<file path="config.mk">
export PLATFORM = asap7
export DESIGN_NAME = ahb_dataphase_ctrl_flat
export DESIGN_NICKNAME = d
export VERILOG_FILES = /design/src/rtl/ahb_dataphase_ctrl_pkg.sv /design/src/rtl/ahb_dataphase_ctrl_if.sv /design/src/rtl/ahb_default_slave.sv /design/src/rtl/ahb_dataphase_ctrl.sv /design/src/flat_wrapper.sv
export SDC_FILE = /design/constraint.sdc
export NUM_CORES = 1
export LEC_CHECK = 0
export BUFFER_PORTS_ARGS = -buffer_cell BUFx2_ASAP7_75t_R
export CAP_MARGIN = 20
export CORE_UTILIZATION = 39
export CORNER = TC
export CTS_CLUSTER_DIAMETER = 5
export CTS_CLUSTER_SIZE = 10
export DETAILED_ROUTE_END_ITERATION = 12
export GPL_TIMING_DRIVEN = 0
export MAX_ROUTING_LAYER = M5
export PLACE_DENSITY = 0.76
export SKIP_CTS_REPAIR_TIMING = 1
export SKIP_LAST_GASP = 1
export SLEW_MARGIN = 40
export SYNTH_ARGS = -nofsm -noshare
export SYNTH_HDL_FRONTEND = slang
export SYNTH_HIERARCHICAL = 1
export SYNTH_MINIMUM_KEEP_SIZE = 0
export SYNTH_SLANG_ARGS = --single-unit
</file>
<file path="constraint.sdc">
# times in ps, capacitances in fF
create_clock -name hclk -period 210 [get_ports hclk]
set_input_delay 21 -clock hclk [delete_from_list [all_inputs] [get_ports hclk]]
set_output_delay 21 -clock hclk [all_outputs]
set_load 2 [all_outputs]
</file>
<file path="src/rtl/ahb_dataphase_ctrl_pkg.sv">
// Shared constants, types and decode helper for the AHB data-phase controller.
package ahb_dataphase_ctrl_pkg;

   localparam int unsigned ADDR_W   = 32;
   localparam int unsigned TRANS_W  = 2;
   localparam int unsigned SEL_W    = 3;
   localparam int unsigned REGION_W = 4;

   localparam logic [REGION_W-1:0] REGION_S1 = 4'h0;
   localparam logic [REGION_W-1:0] REGION_S2 = 4'h1;
   localparam logic [REGION_W-1:0] REGION_S3 = 4'h2;

   localparam logic [SEL_W-1:0] SEL_S1  = 3'b000;
   localparam logic [SEL_W-1:0] SEL_S2  = 3'b001;
   localparam logic [SEL_W-1:0] SEL_S3  = 3'b010;
   localparam logic [SEL_W-1:0] SEL_DEF = 3'b011;

   localparam logic [TRANS_W-1:0] HTRANS_IDLE   = 2'b00;
   localparam logic [TRANS_W-1:0] HTRANS_BUSY   = 2'b01;
   localparam logic [TRANS_W-1:0] HTRANS_NONSEQ = 2'b10;
   localparam logic [TRANS_W-1:0] HTRANS_SEQ    = 2'b11;

   localparam logic HRESP_OKAY  = 1'b0;
   localparam logic HRESP_ERROR = 1'b1;

   typedef enum logic [1:0] {
      DS_IDLE = 2'd0,
      DS_ERR1 = 2'd1,
      DS_ERR2 = 2'd2
   } dslv_state_t;

   // Map the top address nibble to a slave select code.
   function automatic logic [SEL_W-1:0] decode_region(input logic [REGION_W-1:0] region);
      case (region)
         REGION_S1: decode_region = SEL_S1;
         REGION_S2: decode_region = SEL_S2;
         REGION_S3: decode_region = SEL_S3;
         default:   decode_region = SEL_DEF;
      endcase
   endfunction

endpackage

</file>
<file path="src/rtl/ahb_dataphase_ctrl_if.sv">
// Bus bundle between the AHB master/slaves and the data-phase controller.
interface ahb_dataphase_ctrl_if
   import ahb_dataphase_ctrl_pkg::*;
#(
   parameter int unsigned ERRCNT_W = 8
);
   logic [ADDR_W-1:0]  haddr;
   logic [TRANS_W-1:0] htrans;
   logic               hreadyout1, hreadyout2, hreadyout3;
   logic               hresp1, hresp2, hresp3;
   logic               hsel1, hsel2, hsel3;
   logic [SEL_W-1:0]   sel;
   logic               hready;
   logic               hresp;
   logic [ERRCNT_W-1:0] err_count;

   // Bus side: drives address phase and slave responses.
   modport master (
      output haddr, htrans, hreadyout1, hreadyout2, hreadyout3, hresp1, hresp2, hresp3,
      input  hsel1, hsel2, hsel3, sel, hready, hresp, err_count
   );

   // Controller side.
   modport slave (
      input  haddr, htrans, hreadyout1, hreadyout2, hreadyout3, hresp1, hresp2, hresp3,
      output hsel1, hsel2, hsel3, sel, hready, hresp, err_count
   );
endinterface

</file>
<file path="src/rtl/ahb_default_slave.sv">
// Default slave: two-cycle ERROR response for accepted transfers to unmapped space,
// plus a saturating count of completed error responses.
module ahb_default_slave
   import ahb_dataphase_ctrl_pkg::*;
#(
   parameter int unsigned ERRCNT_W = 8
) (
   input  logic                hclk,
   input  logic                hresetn,
   input  logic                start,
   output logic                ready,
   output logic                resp,
   output logic [ERRCNT_W-1:0] err_count
);

   localparam logic [ERRCNT_W-1:0] CNT_MAX = '1;

   dslv_state_t state;

   // Outputs are registered alongside the state so they change with it.
   always_ff @(posedge hclk or negedge hresetn) begin
      if (!hresetn) begin
         state     <= DS_IDLE;
         ready     <= 1'b1;
         resp      <= HRESP_OKAY;
         err_count <= '0;
      end else begin
         case (state)
            DS_IDLE: begin
               if (start) begin
                  state <= DS_ERR1;
                  ready <= 1'b0;
                  resp  <= HRESP_ERROR;
               end
            end
            DS_ERR1: begin
               state <= DS_ERR2;
               ready <= 1'b1;
               resp  <= HRESP_ERROR;
            end
            DS_ERR2: begin
               if (err_count != CNT_MAX) err_count <= err_count + ERRCNT_W'(1);
               if (start) begin
                  state <= DS_ERR1;
                  ready <= 1'b0;
                  resp  <= HRESP_ERROR;
               end else begin
                  state <= DS_IDLE;
                  ready <= 1'b1;
                  resp  <= HRESP_OKAY;
               end
            end
            default: begin
               state <= DS_IDLE;
               ready <= 1'b1;
               resp  <= HRESP_OKAY;
            end
         endcase
      end
   end

endmodule

</file>
<file path="src/rtl/ahb_dataphase_ctrl.sv">
// AHB address decode, registered data-phase select and ready/response multiplexer.
module ahb_dataphase_ctrl
   import ahb_dataphase_ctrl_pkg::*;
#(
   parameter int unsigned ERRCNT_W = 8
) (
   input logic                 hclk,
   input logic                 hresetn,
   ahb_dataphase_ctrl_if.slave bus
);

   logic [SEL_W-1:0]    dec_sel;
   logic [SEL_W-1:0]    sel_q;
   logic                hready_mux;
   logic                hresp_mux;
   logic                def_start;
   logic                def_ready;
   logic                def_resp;
   logic [ERRCNT_W-1:0] def_count;

   assign dec_sel  = decode_region(bus.haddr[ADDR_W-1 -: REGION_W]);
   assign bus.hsel1 = (dec_sel == SEL_S1);
   assign bus.hsel2 = (dec_sel == SEL_S2);
   assign bus.hsel3 = (dec_sel == SEL_S3);

   // Address-to-data pipeline: select advances only when the bus is ready.
   always_ff @(posedge hclk or negedge hresetn) begin
      if (!hresetn)        sel_q <= SEL_DEF;
      else if (hready_mux) sel_q <= dec_sel;
   end

   always_comb begin
      hready_mux = def_ready;
      hresp_mux  = def_resp;
      case (sel_q)
         SEL_S1: begin hready_mux = bus.hreadyout1; hresp_mux = bus.hresp1; end
         SEL_S2: begin hready_mux = bus.hreadyout2; hresp_mux = bus.hresp2; end
         SEL_S3: begin hready_mux = bus.hreadyout3; hresp_mux = bus.hresp3; end
         default: ;
      endcase
   end

   // Only an accepted NONSEQ/SEQ to unmapped space starts an error response.
   assign def_start = hready_mux && bus.htrans[1] && (dec_sel == SEL_DEF);

   ahb_default_slave #(.ERRCNT_W(ERRCNT_W)) u_default_slave (
      .hclk      (hclk),
      .hresetn   (hresetn),
      .start     (def_start),
      .ready     (def_ready),
      .resp      (def_resp),
      .err_count (def_count)
   );

   assign bus.sel       = sel_q;
   assign bus.hready    = hready_mux;
   assign bus.hresp     = hresp_mux;
   assign bus.err_count = def_count;

endmodule

</file>
<file path="src/flat_wrapper.sv">
// flat-port wrapper written by rule: the top's interface ports become plain ports
module ahb_dataphase_ctrl_flat import ahb_dataphase_ctrl_pkg::*;
#(
   parameter int unsigned ERRCNT_W = 8
)
  (hclk, hresetn, bus_haddr, bus_htrans, bus_hreadyout1, bus_hreadyout2, bus_hreadyout3, bus_hresp1, bus_hresp2, bus_hresp3, bus_hsel1, bus_hsel2, bus_hsel3, bus_sel, bus_hready, bus_hresp, bus_err_count);
  ahb_dataphase_ctrl_if #(.ERRCNT_W(ERRCNT_W)) bus_i ();
  input logic hclk;
  input logic hresetn;
  input wire logic [$bits(bus_i.haddr)-1:0] bus_haddr;
  input wire logic [$bits(bus_i.htrans)-1:0] bus_htrans;
  input wire logic [$bits(bus_i.hreadyout1)-1:0] bus_hreadyout1;
  input wire logic [$bits(bus_i.hreadyout2)-1:0] bus_hreadyout2;
  input wire logic [$bits(bus_i.hreadyout3)-1:0] bus_hreadyout3;
  input wire logic [$bits(bus_i.hresp1)-1:0] bus_hresp1;
  input wire logic [$bits(bus_i.hresp2)-1:0] bus_hresp2;
  input wire logic [$bits(bus_i.hresp3)-1:0] bus_hresp3;
  output wire logic [$bits(bus_i.hsel1)-1:0] bus_hsel1;
  output wire logic [$bits(bus_i.hsel2)-1:0] bus_hsel2;
  output wire logic [$bits(bus_i.hsel3)-1:0] bus_hsel3;
  output wire logic [$bits(bus_i.sel)-1:0] bus_sel;
  output wire logic [$bits(bus_i.hready)-1:0] bus_hready;
  output wire logic [$bits(bus_i.hresp)-1:0] bus_hresp;
  output wire logic [$bits(bus_i.err_count)-1:0] bus_err_count;
  assign bus_i.haddr = bus_haddr;
  assign bus_i.htrans = bus_htrans;
  assign bus_i.hreadyout1 = bus_hreadyout1;
  assign bus_i.hreadyout2 = bus_hreadyout2;
  assign bus_i.hreadyout3 = bus_hreadyout3;
  assign bus_i.hresp1 = bus_hresp1;
  assign bus_i.hresp2 = bus_hresp2;
  assign bus_i.hresp3 = bus_hresp3;
  assign bus_hsel1 = bus_i.hsel1;
  assign bus_hsel2 = bus_i.hsel2;
  assign bus_hsel3 = bus_i.hsel3;
  assign bus_sel = bus_i.sel;
  assign bus_hready = bus_i.hready;
  assign bus_hresp = bus_i.hresp;
  assign bus_err_count = bus_i.err_count;
  ahb_dataphase_ctrl #(.ERRCNT_W(ERRCNT_W)) u_core (.hclk(hclk), .hresetn(hresetn), .bus(bus_i));
endmodule
</file>
==> results of run 1 <==
-- flip-flops by register name, summed over array words and instances, names as in the netlist --
signal	flops
u_core/bus.sel	2
u_core/u_default_slave/ready	1
u_core/u_default_slave/err_count	8
u_core/u_default_slave/resp	1
u_core/u_default_slave/state	2
-- metrics by stage --
stage          cell area, µm²  std cells  util [%]
4_1_cts                 15.85        173     53.81
6_report                17.82        193     60.50
3_3_place_gp            15.45        169     52.48
3_5_place_dp            15.45        169     52.48
2_1_floorplan           12.32        102         -
5_1_grt                 17.82        193     60.50
-- placed cells by master, fill, tap and decap left out, types with 2 or more instances in the layout --
| master | synthesis | layout |
|---|---|---|
| BUFx3 | 0 | 17 |
| TIEHIx1 | 2 | 14 |
| BUFx2 | 1 | 33 |
| NOR2x1 | 7 | 6 |
| OA21x2 | 8 | 8 |
| OR4x1 | 2 | 2 |
| INVx2 | 1 | 2 |
| AOI21x1 | 4 | 4 |
| INVx1 | 15 | 14 |
| DFFASRHQNx1 | 14 | 14 |
| AO21x1 | 4 | 4 |
| AND2x2 | 7 | 6 |
| OR3x1 | 4 | 4 |
| OR2x2 | 3 | 3 |
| NAND2x1 | 6 | 6 |
-- per-layer routing --
metal  global-route usage (%)  up-vias
M7                          -        -
M6                          -        0
M5                      2.222        0
M4                      1.523       10
M3                      9.846       44
M2                      10.79      505
M1                          -      392
-- critical path, stage by stage (launching register included) --
cell and delay [ps]:
DFFASRHQNx1 72, BUFx3 28, NAND2x1 8, OA211x2 38, AOI21x1 18, AND4x2 39
AND2x4 21, AO21x1 15
-- power by group through the flow --
stage                     logic, mW  registers, mW  clock network [mW]
final                         0.195          0.127              0.0565
after global routing          0.204          0.129              0.0600
after CTS                     0.144          0.132              0.0574
after detailed placement      0.144          0.134                   0
after global placement        0.142          0.134                   0
after floorplan               0.107          0.130                   0
-- cells by family (layout without fill, tap and decap cells) --
logic type | after synthesis | in the layout | synth area share [%]
other | 3 | 15 | 1.112
DFF | 14 | 14 | 44.99
buffers and inverters | 18 | 69 | 7.417
xor gates and xnor gates | 2 | 2 | 2.843
and+or+nand+nor | 34 | 34 | 26.33
AOI/OAI and AO/OA | 19 | 19 | 17.31
-- worst min-delay path by stage --
stage                                                to  slack (ps)  cells past startpoint
floorplan                             u_core/bus.sel[0]          -6                      0
global placement    u_core/u_default_slave/err_count[5]          30                      1
detailed placement  u_core/u_default_slave/err_count[7]          30                      1
CTS                 u_core/u_default_slave/err_count[7]         -22                      1
global route            u_core/u_default_slave/state[0]          11                      3
finish                  u_core/u_default_slave/state[0]          13                      3
-- layout make-up --
cell class,instances,area share (%)
clock buffers,4,2.209
flip-flops and latches,14,29.79
well taps,40,6.547
plain buffers,1,0.4092
inverters,17,4.583
repair buffers,47,21.03
multi-input cells,55,31.75
tie cells,15,3.682
==> impl_metrics.tcl, run 1 <==
set metrics [dict create \
    status "complete, but fails checks" \
    violations "setup timing" \
    insertion_delay_ps 43 \
    rsz0062_at_grt "true" \
    rows 20 \
    final.period_utilization_pct 120.5 \
    p_total_uw 378.3 \
    ys.flop_type "DFFASRHQNx1" \
    hold_ws_ps 13.14 \
    gp_congestion 0.5670 \
    r2r_cells 7 \
    swShare_pct 34.41 \
    n_antenna_cell 0 \
    synth_warnings 34 \
    final_hold_viol_count 0 \
    wl_um 236 \
    core_area_um2 29.45 \
    r2r-end "u_core/u_default_slave/resp" \
    drc 0 \
    wl_m2_um 93 \
    dieArea_um2 56.24 \
    synthCells 90 \
    worstHoldPathType "input port to register" \
    switchingPower_uw 130.2 \
    dp_hpwl_um 177.8 \
    finalClockSkew_ps 3.442 \
    endpoint "u_core/u_default_slave/resp" \
    power_frac_seq_pct 33.6 \
    yosysUniqueCellTypes 25 \
    numCtsBuffers 3 \
    wl_m3_um 119 \
    start_kind "register" \
    grt_pass1_vias 884 \
    regArea_um2 5.307 \
    path_class "register to register" \
    yosysTopAreaCell "DFFASRHQNx1" \
    final_layout_size_suffix_gt1_share_pct 52.94 \
    cts.sinks 14 \
    maxCapViolCount 0 \
    tritoncts "built" \
    dieWidth_um 7.499 \
    cts_buffer_depth 2 \
    nets 196 \
    yosys.area.top_type_share_pct 44.99 \
    async_flop_share_pct 100.0 \
    ys_ff_latch 14 \
    arrival_ps 282 \
    yosysMostFrequentCell "INVx1" \
    area_delta_synth_final_pct 51.05 \
    synthTopCellsByArea "DFFASRHQNx1, OA21x2, INVx1, AND2x2, NOR2x1" \
    startpoint "u_core/bus.sel[0]" \
    wl_m4_um 15 \
    grt_max_degree 15 \
    cts.clk_slew.worst_paths_ps 25 \
    fin_tns_setup_ps -227.8 \
    port_buffers 27 \
    routed-via-count 951 \
    ys_seq_area_share_pct 44.99 \
    die_h_um 7.499 \
    fillerInstances 173 \
    worstHoldStart "bus_htrans[1]" \
    p_per_area_nw_per_um2 21230 \
    r2r_slack_ps -43 \
    period_needed_ps 253.1 \
    grt_pass1_wl_um 365 \
    syn_area_per_cell_um2 0.1311 \
    pre_cts_ws_ps -39.50 \
    antenna_left 0 \
    start_util_pct 40.05 \
    grt_overflow 0 \
    multiInputGateArea_um2 5.657 \
    wl_per_cell_um 1.223 \
    finalMaxSlewViolations 0 \
    tightest_slew_ps 64.84 \
    cts_root_buf "BUFx2" \
    slew-limit-headroom_pct 79.74 \
    p_comb_share_pct 51.5 \
    p_clk_share_pct 14.9 \
    drtPass1Iterations 2 \
    critPathRequiredTime_ps 239 \
    htreeDepth 1 \
    setup_viol 10 \
    cp_max_fo 4 \
    peakVddDrop_uv 8280 \
    grt_usage_pct 6.487 \
    setup_ws_ps -43.07 \
    first_iter_violations 5 \
    p_leak_nw 14.72 \
    maxClockFrequency_ghz 3.952 \
    synth_area_um2 11.80 \
    synthTopCellsByCount "INVx1, DFFASRHQNx1, OA21x2" \
    pin_count 58 \
    reg2reg_from "u_core/bus.sel[0]" \
    via_per_inst 4.927 \
    intPower_uw 248.1 \
    top_layer "M5" \
    endpoint_kind "register" \
]
Note: power is estimated with default switching activity, not from simulation.
==> run 2, diff against run 1 <==
--- a/config.mk
+++ b/config.mk
@@ -5,16 +5,17 @@
 export SDC_FILE = /design/constraint.sdc
 export NUM_CORES = 1
 export LEC_CHECK = 0
+export ABC_AREA = 1
 export BUFFER_PORTS_ARGS = -buffer_cell BUFx2_ASAP7_75t_R
 export CAP_MARGIN = 20
-export CORE_UTILIZATION = 39
+export CORE_UTILIZATION = 43
 export CORNER = TC
 export CTS_CLUSTER_DIAMETER = 5
 export CTS_CLUSTER_SIZE = 10
 export DETAILED_ROUTE_END_ITERATION = 12
 export GPL_TIMING_DRIVEN = 0
 export MAX_ROUTING_LAYER = M5
-export PLACE_DENSITY = 0.76
+export PLACE_DENSITY = 0.88
 export SKIP_CTS_REPAIR_TIMING = 1
 export SKIP_LAST_GASP = 1
 export SLEW_MARGIN = 40
==> impl_metrics.tcl, run 2 <==
set metrics [dict create \
    first_iter_violations 4 \
    p_per_area_nw_per_um2 27880 \
    grt_pass1_wl_um 408 \
    synthTopCellsByArea "DFFASRHQNx1, NOR2x1, NAND2x2, NAND3x2, OAI21x1" \
    die_h_um 7.958 \
    path_class "register to output pin" \
    synth_area_um2 15.27 \
    grt_usage_pct 6.625 \
    synth_warnings 34 \
    yosysTopAreaCell "DFFASRHQNx1" \
    port_buffers 27 \
    start_kind "register" \
    violations "setup timing" \
    nets 201 \
    cts_root_buf "BUFx2" \
    slew-limit-headroom_pct 81.28 \
    finalMaxSlewViolations 0 \
    cts_buffer_depth 2 \
    period_needed_ps 250.5 \
    tritoncts "built" \
    setup_viol 6 \
    synth-compound-area-share_pct 10.89 \
    yosysUniqueCellTypes 28 \
    ys.flop_type "DFFASRHQNx1" \
    cp_max_fo 7 \
    synth-simple-area-share_pct 38.78 \
    pin_count 58 \
    power_frac_seq_pct 26.3 \
    wl_um 239 \
    final_util_pct 60.07 \
    largest_register_ffs 8 \
    routed-via-count 969 \
    p_clk_share_pct 10.0 \
    intPower_uw 311.0 \
    dieArea_um2 63.33 \
    start_util_pct 45.74 \
    r2r_slack_ps -35 \
    n_antenna_cell 0 \
    synth-adder-area-share_pct 0 \
    wl_per_cell_um 1.195 \
    grt_overflow 0 \
    dieWidth_um 7.958 \
    yosys.area.top_type_share_pct 34.77 \
    final.period_utilization_pct 119.3 \
    ys_seq_area_share_pct 34.77 \
    p_total_uw 558.9 \
    htreeDepth 1 \
    p_leak_nw 14.23 \
    peakVddDrop_uv 13610 \
    insertion_delay_ps 42 \
    swShare_pct 44.35 \
    grt_max_degree 15 \
    status "complete, but fails checks" \
    switchingPower_uw 247.8 \
    final_common_cell "BUFx2" \
    pre_cts_ws_ps -19.90 \
    numCtsBuffers 3 \
    layout_common_cells "BUFx2, DFFASRHQNx1, TIEHIx1" \
    arrival_ps 230 \
    synth_xor_area_share_pct 2.197 \
    synthTopCellsByCount "DFFASRHQNx1, INVx1, NOR2x1" \
    grt_pass1_vias 1019 \
    r2r_cells 9 \
    yosysMostFrequentCell "DFFASRHQNx1" \
    dp_hpwl_um 205 \
    ys_ff_latch 14 \
    synth_comb_area_leader "simple AND/OR/NAND/NOR gates" \
    final_layout_size_suffix_gt1_share_pct 45.57 \
    core_area_um2 33.37 \
    worstHoldPathType "input port to async pin" \
    cts.sinks 14 \
    rows 21 \
    endpoint_kind "output pin" \
    antenna_left 0 \
    async_flop_share_pct 100.0 \
    tightest_slew_ps 59.90 \
    gp_congestion 0.5574 \
    cts.clk_slew.worst_paths_ps 26 \
    maxCapViolCount 0 \
    drc 0 \
    largest_register "u_core/u_default_slave/err_count" \
    p_comb_share_pct 63.7 \
    via_per_inst 4.845 \
    maxClockFrequency_ghz 3.991 \
    drtPass1Iterations 2 \
    final_hold_viol_count 0 \
    area_delta_synth_final_pct 31.33 \
    finalClockSkew_ps 3.319 \
    setup_ws_ps -40.55 \
    critPathRequiredTime_ps 189 \
    syn_area_per_cell_um2 0.1427 \
    synthCells 107 \
    rsz0062_at_grt "true" \
]
run 2: changes by cell type after synthesis, moves of 3 or more:
cell,change
NOR2x1,+5
OAI21x1,+7
NAND2x1,+3
OA21x2,-8
NAND3x2,+3
NAND3x1,+3
OR3x1,-4
NAND2x2,+6
NOR2x2,+5
AND2x2,-3
INVx3,+3
run 2: per-layer routing:
layer | GRT usage [%] | routed length [µm]
M2 | 9.408 | 84
M3 | 10.82 | 123
M4 | 2.459 | 21
M5 | 2.125 | 9
M6 | - | 0
M7 | - | 0
run 2: worst paths after layout:
kind                                                        to                         start
min                               u_core/u_default_slave/ready                       hresetn
min in group hclk              u_core/u_default_slave/state[0]                 bus_htrans[1]
max in group asynchronous  u_core/u_default_slave/err_count[6]                       hresetn
max                                                  bus_hresp             u_core/bus.sel[1]
min reg2reg                       u_core/u_default_slave/ready  u_core/u_default_slave/ready
max reg2reg                        u_core/u_default_slave/resp             u_core/bus.sel[1]
run 2: worst max-delay path, stage by stage, from the launching register on:
cell and delay, ps:
DFFASRHQNx1 63, BUFx12 31, NOR2x2 15, AND2x2 22, OR4x1 33, BUFx3 22
run 2: layout make-up:
type                            instances  area, µm²
Clock buffer                            4     0.3937
Buffer                                  4     0.6853
Sequential cell                        14      5.307
Timing Repair Buffer                   35      2.697
Inverter                               21      1.166
Tap cell                               42      1.225
Tie cell                               15     0.6561
Multi-Input combinational cell         65      7.917
Fill cell                             164      13.33
run 2: power by group through the flow:
stage	logic, mW	clock network [mW]	registers, mW
5_1_grt	0.372	0.0602	0.149
4_1_cts	0.324	0.0575	0.147
3_3_place_gp	0.319	0	0.148
2_1_floorplan	0.270	0	0.146
3_5_place_dp	0.323	0	0.150
6_report	0.356	0.0560	0.147
run 2: kinds of logic (layout without fill, tap and decap cells):
logic type	after synthesis	count (layout)
buf+inv	25	64
other cells	3	15
simple gates	49	49
flops	14	14
xor+xnor	2	2
compound gates	14	14
run 2: through the flow:
step | std cells | TNS (ps) | instance area (µm²) | hold slack, ps
floorplan | 119 | -14.09 | 15.73 | -5.668
global placement | 188 | -30.28 | 18.92 | 29.35
detailed placement | 188 | -46.17 | 18.92 | 30.30
CTS | 192 | -144.3 | 19.32 | -21.69
global route | 200 | -229.0 | 20.05 | 13.83
finish | 200 | -170.2 | 20.05 | 15.62
==> run 3, diff against run 2 <==
==> constraint.sdc (replaced) <==
# times in ps, capacitances in fF
create_clock -name hclk -period 220 [get_ports hclk]
set_input_delay 22 -clock hclk [delete_from_list [all_inputs] [get_ports hclk]]
set_output_delay 22 -clock hclk [all_outputs]
set_load 2 [all_outputs]
==> impl_metrics.tcl, run 3 (synthesized netlist as in run 2, its figures left out) <==
set metrics [dict create \
    status "complete, but fails checks" \
    violations "setup timing" \
    slew-limit-headroom_pct 81.31 \
    wl_m3_um 126 \
    nets 199 \
    cp_max_fo 7 \
    antenna_left 0 \
    fillerInstances 163 \
    start_util_pct 45.74 \
    setup_ws_ps -27.35 \
    peakVddDrop_uv 14490 \
    final_common_cell "BUFx2" \
    dp_hpwl_um 210.9 \
    n_antenna_cell 0 \
    p_leak_nw 13.83 \
    numCtsBuffers 3 \
    maxCapViolCount 0 \
    swShare_pct 45.90 \
    final_layout_size_suffix_gt1_share_pct 44.52 \
    core_area_um2 33.37 \
    arrival_ps 225 \
    dieWidth_um 7.958 \
    grt_overflow 0 \
    dpl.cell_count 188 \
    dieArea_um2 63.33 \
    htreeDepth 1 \
    startpoint "u_core/bus.sel[1]" \
    grt_max_degree 15 \
    finalClockSkew_ps 2.661 \
    wl_per_cell_um 1.249 \
    port_buffers 27 \
    fin_cells 197 \
    largest_register "u_core/u_default_slave/err_count" \
    first_iter_violations 3 \
    power_frac_seq_pct 27.5 \
    pin_count 58 \
    endpoint_kind "output pin" \
    critPathRequiredTime_ps 198 \
    wl_um 246 \
    setup_viol 5 \
    worst_path_most_repeated_cell "NAND2x2" \
    cts_root_buf "BUFx2" \
    routed-via-count 964 \
    grt_pass1_wl_um 421 \
    finalMaxSlewViolations 0 \
    insertion_delay_ps 41 \
    wl_m2_um 83 \
    p_clk_share_pct 7.1 \
    final_hold_viol_count 0 \
    switchingPower_uw 233.4 \
    cts_buffer_depth 2 \
    rsz0062_at_grt "true" \
    rows 21 \
    tightest_slew_ps 59.80 \
    start_kind "register" \
    p_comb_share_pct 65.4 \
    hold_ws_ps 3.852 \
    tritoncts "built" \
    p_per_area_nw_per_um2 25790 \
    maxClockFrequency_ghz 4.043 \
    area_delta_synth_final_pct 29.13 \
    layout_common_cells "BUFx2, DFFASRHQNx1, TIEHIx1" \
    intPower_uw 275.0 \
    period_needed_ps 247.4 \
    gp_congestion 0.5576 \
    cp_slowest_cell "DFFASRHQNx1" \
    via_per_inst 4.893 \
    drtPass1Iterations 2 \
    reg2reg_from "u_core/bus.sel[1]" \
    drc 0 \
    cts.clk_slew.worst_paths_ps 23 \
    path_class "register to output pin" \
    grt_pass1_vias 1009 \
    wl_m4_um 24 \
    largest_register_ffs 8 \
    worstHoldPathType "input port to async pin" \
    crit_path_max_incr_delay_ps 62 \
    cp_cell_sequence "BUFx12, NOR2x2, NAND2x2, NAND2x2, INVx3, NAND2x2, BUFx6f" \
    grt_usage_pct 6.874 \
    cts.sinks 14 \
    final.period_utilization_pct 112.4 \
    die_h_um 7.958 \
]
[run 3: changes by cell type in the layout (fill, tap and decap cells not counted)]
cell	before	now
BUFx2	33	32
BUFx3	5	4
BUFx8	1	0
[run 3: power by group through the flow]
stage | clock network [mW] | logic, mW | registers [mW]
2_1_floorplan | 0 | 0.259 | 0.140
3_3_place_gp | 0 | 0.305 | 0.142
3_5_place_dp | 0 | 0.310 | 0.144
4_1_cts | 0.0371 | 0.311 | 0.142
5_1_grt | 0.0395 | 0.348 | 0.142
6_report | 0.0362 | 0.332 | 0.140
[run 3: routing by layer]
metal  vias up  global-route usage [%]  part of all wire (%)
M7           -                       -                     0
M6           0                       -                     0
M5           0                   2.620                   4.5
M4          16                   2.322                   9.8
M3          43                   11.34                    51
M2         506                   9.465                    34
M1         399                       -                     -
[run 3: critical path: cells and delay by family (launching register included)]
family / cells / cell delay, ps
simple gates: 4 / 56
flops: 1 / 62
buf+inv: 3 / 64
[run 3: layout make-up]
| class | instances | area, µm² | share of cell area [%] |
|---|---|---|---|
| timing repair buffer | 33 | 2.537 | 12.87 |
| inverter | 21 | 1.166 | 5.917 |
| clock buffer | 3 | 0.2187 | 1.109 |
| buffer | 4 | 0.6853 | 3.476 |
| multi-input combinational | 65 | 7.917 | 40.16 |
| tie | 15 | 0.6561 | 3.328 |
| sequential | 14 | 5.307 | 26.92 |
| tap | 42 | 1.225 | 6.213 |
[run 3: worst paths after layout]
kind	to	slack, ps	cells past startpoint
worst max-delay path	bus_hready	-27	7
worst min-delay path	u_core/bus.sel[0]	4	3
worst max register to register	u_core/u_default_slave/resp	-22	9
worst min register to register	u_core/u_default_slave/ready	57	1
max in group asynchronous	u_core/u_default_slave/err_count[6]	165	4
min in group hclk	u_core/u_default_slave/state[0]	25	4
[run 3: stage by stage]
stage | setup TNS, ps | power [mW] | setup WS (ps) | util [%] | instance area [µm²]
after floorplan | 0 | 0.3989 | 0.5589 | - | 15.76
after detailed placement | -13.87 | 0.4541 | -8.335 | 56.79 | 18.95
final | -100.4 | 0.5083 | -27.35 | 59.07 | 19.71
after global placement | -8.352 | 0.4473 | -5.848 | 56.79 | 18.95
after global routing | -151.1 | 0.5287 | -37.31 | 59.07 | 19.71
after CTS | -87.61 | 0.4896 | -34.31 | 57.45 | 19.17
